### src/rtl/scie_fir_mac_seq.sv
// SCIE custom-instruction FIR: NTAPS programmable coefficients and a sample delay line, one MAC per cycle.
// Optional SCIE_FIR_SAT_EN: saturate the narrowed result instead of truncating it.
module scie_fir_mac_seq #(
   parameter int DATA_W = 32,
   parameter int COEF_W = 16,
   parameter int NTAPS  = 8,
   parameter int ACC_W  = 48,
   parameter int SHIFT  = 0
) (
   input  logic              clock,
   input  logic              reset,
   input  logic              io_valid,
   input  logic [31:0]       io_insn,
   input  logic [DATA_W-1:0] io_rs1,
   input  logic [31:0]       io_rs2,
   output logic [DATA_W-1:0] io_rd,
   output logic              io_busy,
   output logic              io_err
);
   // state | meaning
   // IDLE  | accepts LOAD/PUSH/READ/CLEAR
   // MAC   | accumulating tap tap_q into acc
   // DONE  | narrowing acc into result
   typedef enum logic [1:0] {S_IDLE = 2'd0, S_MAC = 2'd1, S_DONE = 2'd2} state_t;

   localparam int IDX_W  = $clog2(NTAPS);
   localparam int PROD_W = DATA_W + COEF_W;
   localparam logic [IDX_W-1:0] LAST_TAP = IDX_W'(NTAPS - 1);

   localparam logic [6:0] OP_LOAD  = 7'h0B;
   localparam logic [6:0] OP_PUSH  = 7'h2B;
   localparam logic [6:0] OP_READ  = 7'h5B;
   localparam logic [6:0] OP_CLEAR = 7'h7B;

   state_t                    state_q, state_d;
   logic [IDX_W-1:0]          tap_q, tap_d;
   logic signed [COEF_W-1:0]  coef_q [NTAPS];
   logic signed [COEF_W-1:0]  coef_d [NTAPS];
   logic signed [DATA_W-1:0]  x_q [NTAPS];
   logic signed [DATA_W-1:0]  x_d [NTAPS];
   logic signed [ACC_W-1:0]   acc_q, acc_d;
   logic [DATA_W-1:0]         result_q, result_d;
   logic [DATA_W-1:0]         rd_q, rd_d;
   logic                      err_q, err_d;

   logic                      busy, is_load, is_push, is_read, is_clear;
   logic [IDX_W-1:0]          load_idx;
   logic signed [PROD_W-1:0]  prod;
   logic signed [ACC_W-1:0]   prod_ext;
   logic signed [ACC_W-1:0]   acc_sh;
   logic [DATA_W-1:0]         narrow;

   assign busy     = (state_q != S_IDLE);
   assign is_load  = io_valid && (io_insn[6:0] == OP_LOAD);
   assign is_push  = io_valid && (io_insn[6:0] == OP_PUSH);
   assign is_read  = io_valid && (io_insn[6:0] == OP_READ);
   assign is_clear = io_valid && (io_insn[6:0] == OP_CLEAR);
   assign load_idx = io_rs2[IDX_W-1:0];

   assign prod     = PROD_W'(x_q[tap_q]) * PROD_W'(coef_q[tap_q]);
   assign prod_ext = ACC_W'(prod);
   assign acc_sh   = acc_q >>> SHIFT;

`ifdef SCIE_FIR_SAT_EN
   logic ovf;
   assign ovf    = !((&acc_sh[ACC_W-1:DATA_W-1]) || !(|acc_sh[ACC_W-1:DATA_W-1]));
   assign narrow = !ovf ? acc_sh[DATA_W-1:0]
                 : (acc_sh[ACC_W-1] ? {1'b1, {(DATA_W-1){1'b0}}} : {1'b0, {(DATA_W-1){1'b1}}});
   logic unused_bits;
   assign unused_bits = ^{io_insn[31:7], io_rs2[31:IDX_W]};
`else
   assign narrow = acc_sh[DATA_W-1:0];
   logic unused_bits;
   assign unused_bits = ^{io_insn[31:7], io_rs2[31:IDX_W], acc_sh[ACC_W-1:DATA_W]};
`endif

   always_ff @(posedge clock or negedge reset) begin
      if (!reset) begin
         state_q  <= S_IDLE;
         tap_q    <= '0;
         acc_q    <= '0;
         result_q <= '0;
         rd_q     <= '0;
         err_q    <= 1'b0;
         for (int k = 0; k < NTAPS; k++) begin
            coef_q[k] <= '0;
            x_q[k]    <= '0;
         end
      end else begin
         state_q  <= state_d;
         tap_q    <= tap_d;
         acc_q    <= acc_d;
         result_q <= result_d;
         rd_q     <= rd_d;
         err_q    <= err_d;
         coef_q   <= coef_d;
         x_q      <= x_d;
      end
   end

   always_comb begin
      state_d = state_q;
      tap_d   = tap_q;
      case (state_q)
         S_IDLE: if (is_push) begin
            state_d = S_MAC;
            tap_d   = '0;
         end
         S_MAC: begin
            tap_d = tap_q + 1'b1;
            if (tap_q == LAST_TAP) state_d = S_DONE;
         end
         S_DONE:  state_d = S_IDLE;
         default: state_d = S_IDLE;
      endcase
   end

   always_comb begin
      coef_d   = coef_q;
      x_d      = x_q;
      acc_d    = acc_q;
      result_d = result_q;
      rd_d     = rd_q;
      err_d    = err_q;

      // READ never conflicts with the MAC; while busy it just returns the last result.
      if (is_read) rd_d = result_q;

      if (busy) begin
         if (is_load || is_push || is_clear) err_d = 1'b1;
      end else begin
         if (is_load) coef_d[load_idx] = io_rs1[COEF_W-1:0];
         if (is_push) begin
            for (int k = NTAPS - 1; k > 0; k--) x_d[k] = x_q[k-1];
            x_d[0] = io_rs1;
            acc_d  = '0;
         end
         if (is_clear) begin
            for (int k = 0; k < NTAPS; k++) x_d[k] = '0;
            acc_d    = '0;
            result_d = '0;
            err_d    = 1'b0;
         end
      end

      if (state_q == S_MAC)  acc_d    = acc_q + prod_ext;
      if (state_q == S_DONE) result_d = narrow;
   end

   assign io_busy = busy;
   assign io_rd   = rd_q;
   assign io_err  = err_q;
endmodule
### config.mk
export PLATFORM = ihp-sg13g2
export DESIGN_NAME = scie_fir_mac_seq
export DESIGN_NICKNAME = d
export VERILOG_FILES = /design/src/rtl/scie_fir_mac_seq.sv
export SDC_FILE = /design/constraint.sdc
export NUM_CORES = 2
export LEC_CHECK = 0
export ABC_AREA = 1
export BUFFER_PORTS_ARGS = -buffer_cell sg13g2_buf_2
export CORE_MARGIN = 18
export CORE_UTILIZATION = 29
export DETAILED_ROUTE_END_ITERATION = 12
export SLEW_MARGIN = 30
export SYNTH_ARGS = -nofsm -noshare
export SYNTH_HDL_FRONTEND = slang
export SYNTH_SLANG_ARGS = --single-unit
### constraint.sdc
create_clock -name clock -period 3.9 [get_ports clock]
set_clock_uncertainty 0.2 [all_clocks]
set_input_delay 0.195 -clock clock [delete_from_list [all_inputs] [get_ports clock]]
set_output_delay 0.195 -clock clock [all_outputs]
set_load 0.02 [all_outputs]
==> impl_metrics.env <==
export IMPL_totalWireLength_um=164000
export IMPL_worst_slew_pin_slew_ps=649
export IMPL_relSlewSlack=0.741
export IMPL_htreeDepth=4
export IMPL_cts_made_buffers=78
export IMPL_port_buffers=78
export IMPL_start_util=0.293
export IMPL_fin_crit_ps=4630
export IMPL_path_clk_slew_ps=20
export IMPL_netlist_area_leader_share=0.339
export IMPL_cts_root_buf="buf_16"
export IMPL_critical_path_class="flop to flop"
export IMPL_core_area_mm2=0.240
export IMPL_drt_vias_per_instance=5.49
export IMPL_setup_viol=17
export IMPL_clockBufferDepth=3
export IMPL_grt_pass1_wl_um=256000
export IMPL_final_common_cell="buf_1"
export IMPL_vias=39200
export IMPL_ios=133
export IMPL_yosysTopAreaCell="dfrbpq_1"
export IMPL_arrival_ps=4650
export IMPL_cpMostUsedCell="nand2_2"
export IMPL_synth_top_flop_cell="dfrbpq_1"
export IMPL_diodes=0
export IMPL_violations="fanout limit, setup timing"
export IMPL_dp_cells=6815
export IMPL_nFillCells=15600
export IMPL_synth_cell_types=38
export IMPL_hold_start="result_q[3]"
export IMPL_yosysSeqAreaShare=0.339
export IMPL_die_y_um=528
export IMPL_worst_setup_path_end_kind="flop"
export IMPL_synth_seq_cells=486
export IMPL_crit_reg2reg_launch="tap_q[1]"
export IMPL_worstPathMaxFanout=7
export IMPL_nets=7245
export IMPL_rsz0062_at_grt="true"
export IMPL_area_delta_synth_final_pct=26.2
export IMPL_max_cap_violations=0
export IMPL_grt_max_degree=17
export IMPL_die_area_mm2=0.279
export IMPL_hold_viol_final=0
export IMPL_gp_congestion=0.475
export IMPL_syn_area_mm2=0.0702
export IMPL_cp_data_required_time_ps=3920
export IMPL_dp_hpwl_um=131000
export IMPL_drt_iter0_markers=1662
export IMPL_cp_start_kind="flop"
export IMPL_crit_path_start="tap_q[1]"
export IMPL_first_global_vias=39100
export IMPL_antenna_left=0
export IMPL_drive_gt1_frac=0.111
export IMPL_antenna_found_initial=0
export IMPL_cts_tree="done"
export IMPL_grt_util_all_layers=0.0749
export IMPL_placementRows=129
export IMPL_maxSlewViolCount=0
export IMPL_cpPeakStageDelay_ps=210
export IMPL_route_detailed_drc=0
export IMPL_cp_slowest_cell="xor2_1"
export IMPL_stdcell_count=7149
export IMPL_wire_per_inst_um=22.9
export IMPL_mostFrequentLayoutCells="1805 x buf_1, 720 x nand2_1, 534 x o21ai_1"
export IMPL_syn_area_per_cell_um2=13.5
export IMPL_clock_sinks=486
export IMPL_synth_warnings=1
export IMPL_syn_nets=5292
export IMPL_netlist_instances=5193
export IMPL_min_period_over_period=1.19
export IMPL_drt_first_pass_iters=5
export IMPL_synth_area_leaders="dfrbpq_1 34%, xor2_1 8.7%, nand2_1 8.0%"
export IMPL_worst_slack_ps=-729
export IMPL_fmax_mhz=216
export IMPL_overflow=0
export IMPL_status="finished with violations"
export IMPL_fanout_violations=1
export IMPL_taps=0
export IMPL_clock_latency_ps=340
export IMPL_hp_class="flop to flop"
export IMPL_die_w_um=528
==> cell usage after synthesis, types with 21 or more instances <==
cell type,n
dfrbpq_1,486
buf_1,166
inv_1,459
a21oi_2,24
o21ai_1,534
nand3_1,365
nor2_1,405
buf_16,36
a21oi_1,202
xnor2_1,233
buf_8,49
nor2b_1,94
nand2_1,776
a221oi_1,42
nor3_1,116
a21o_1,201
nand2_2,115
nand2b_1,95
buf_4,27
nor2_2,48
buf_2,21
and2_1,136
mux2_1,32
xor2_1,421
==> area by class of cell <==
type                       instances  area, um2  area share
clock buffer                      81       3670      0.0415
multi-input combinational       3911      39300       0.444
inverter                         497       2990      0.0338
sequential                       486      23800       0.269
timing repair buffer            2172      18700       0.211
clock inverter                     2       10.9    0.000123
==> per-stage QoR <==
stage                     setup TNS (ps)  utilization  cell area, um2  worst slack [ps]  hold WS, ps
after detailed placement           -6780        0.340           81500              -694         80.6
after floorplan                    -1030            -           70200              -244         65.5
after global placement             -5180        0.340           81500              -598         76.0
after global routing              -15160        0.369           88500             -1120         55.3
after CTS                          -6800        0.367           88000              -578         22.8
final                              -8110        0.369           88500              -729         85.9
==> worst paths after layout <==
kind,slack (ps),depth (start not counted),end
min,90,2,result_q[3]
min reg2reg,90,2,result_q[3]
max,-730,44,acc_q[31]
max in group asynchronous,2310,6,x_q[207]
min in group asynchronous,130,2,x_q[24]
max reg2reg,-730,44,acc_q[31]
==> worst max-delay path, delay by kind of cell, from the launching register on <==
family	cells	cell delay, ps
buf+inv	9	750
simple gates	22	1370
flops	1	190
compound gates	3	310
xor+xnor	10	1670
==> cell families after synthesis <==
logic type | count (synthesis) | share of synthesized area
simple gates | 2201 | 0.261
xor+xnor | 654 | 0.135
compound gates | 1022 | 0.148
flops | 486 | 0.339
buf+inv | 796 | 0.108
mux | 34 | 0.00884
==> routing by layer <==
layer	track usage	routed length [um]	vias up	share of wire
Metal1	-	-	21000	-
Metal2	0.174	81600	17300	0.50
Metal3	0.128	75900	875	0.46
Metal4	0.00191	6290	11	0.038
Metal5	0	99	-	0.00060
==> flip-flops by register name, summed over array words and instances (netlist names) <==
name and flops:
acc_q 32, coef_q 128, io_err 1, io_rd 32, result_q 32, state_q 2, tap_q 3, x_q 256
==> timing repair <==
action | 4_1_cts | 5_1_grt
endpoints found under the setup margin | 17 | 20
pin swaps | 142 | 124
hold endpoints to repair | 86 | 0
cloned | 0 | 0
gates resized for setup | 143 | 60
hold buffers | 41 | 0
setup buffers | 195 | 56
Power is left out: the tool's default activity adds up to more than one toggle a clock period on the data nets, which glitch-free logic cannot reach.
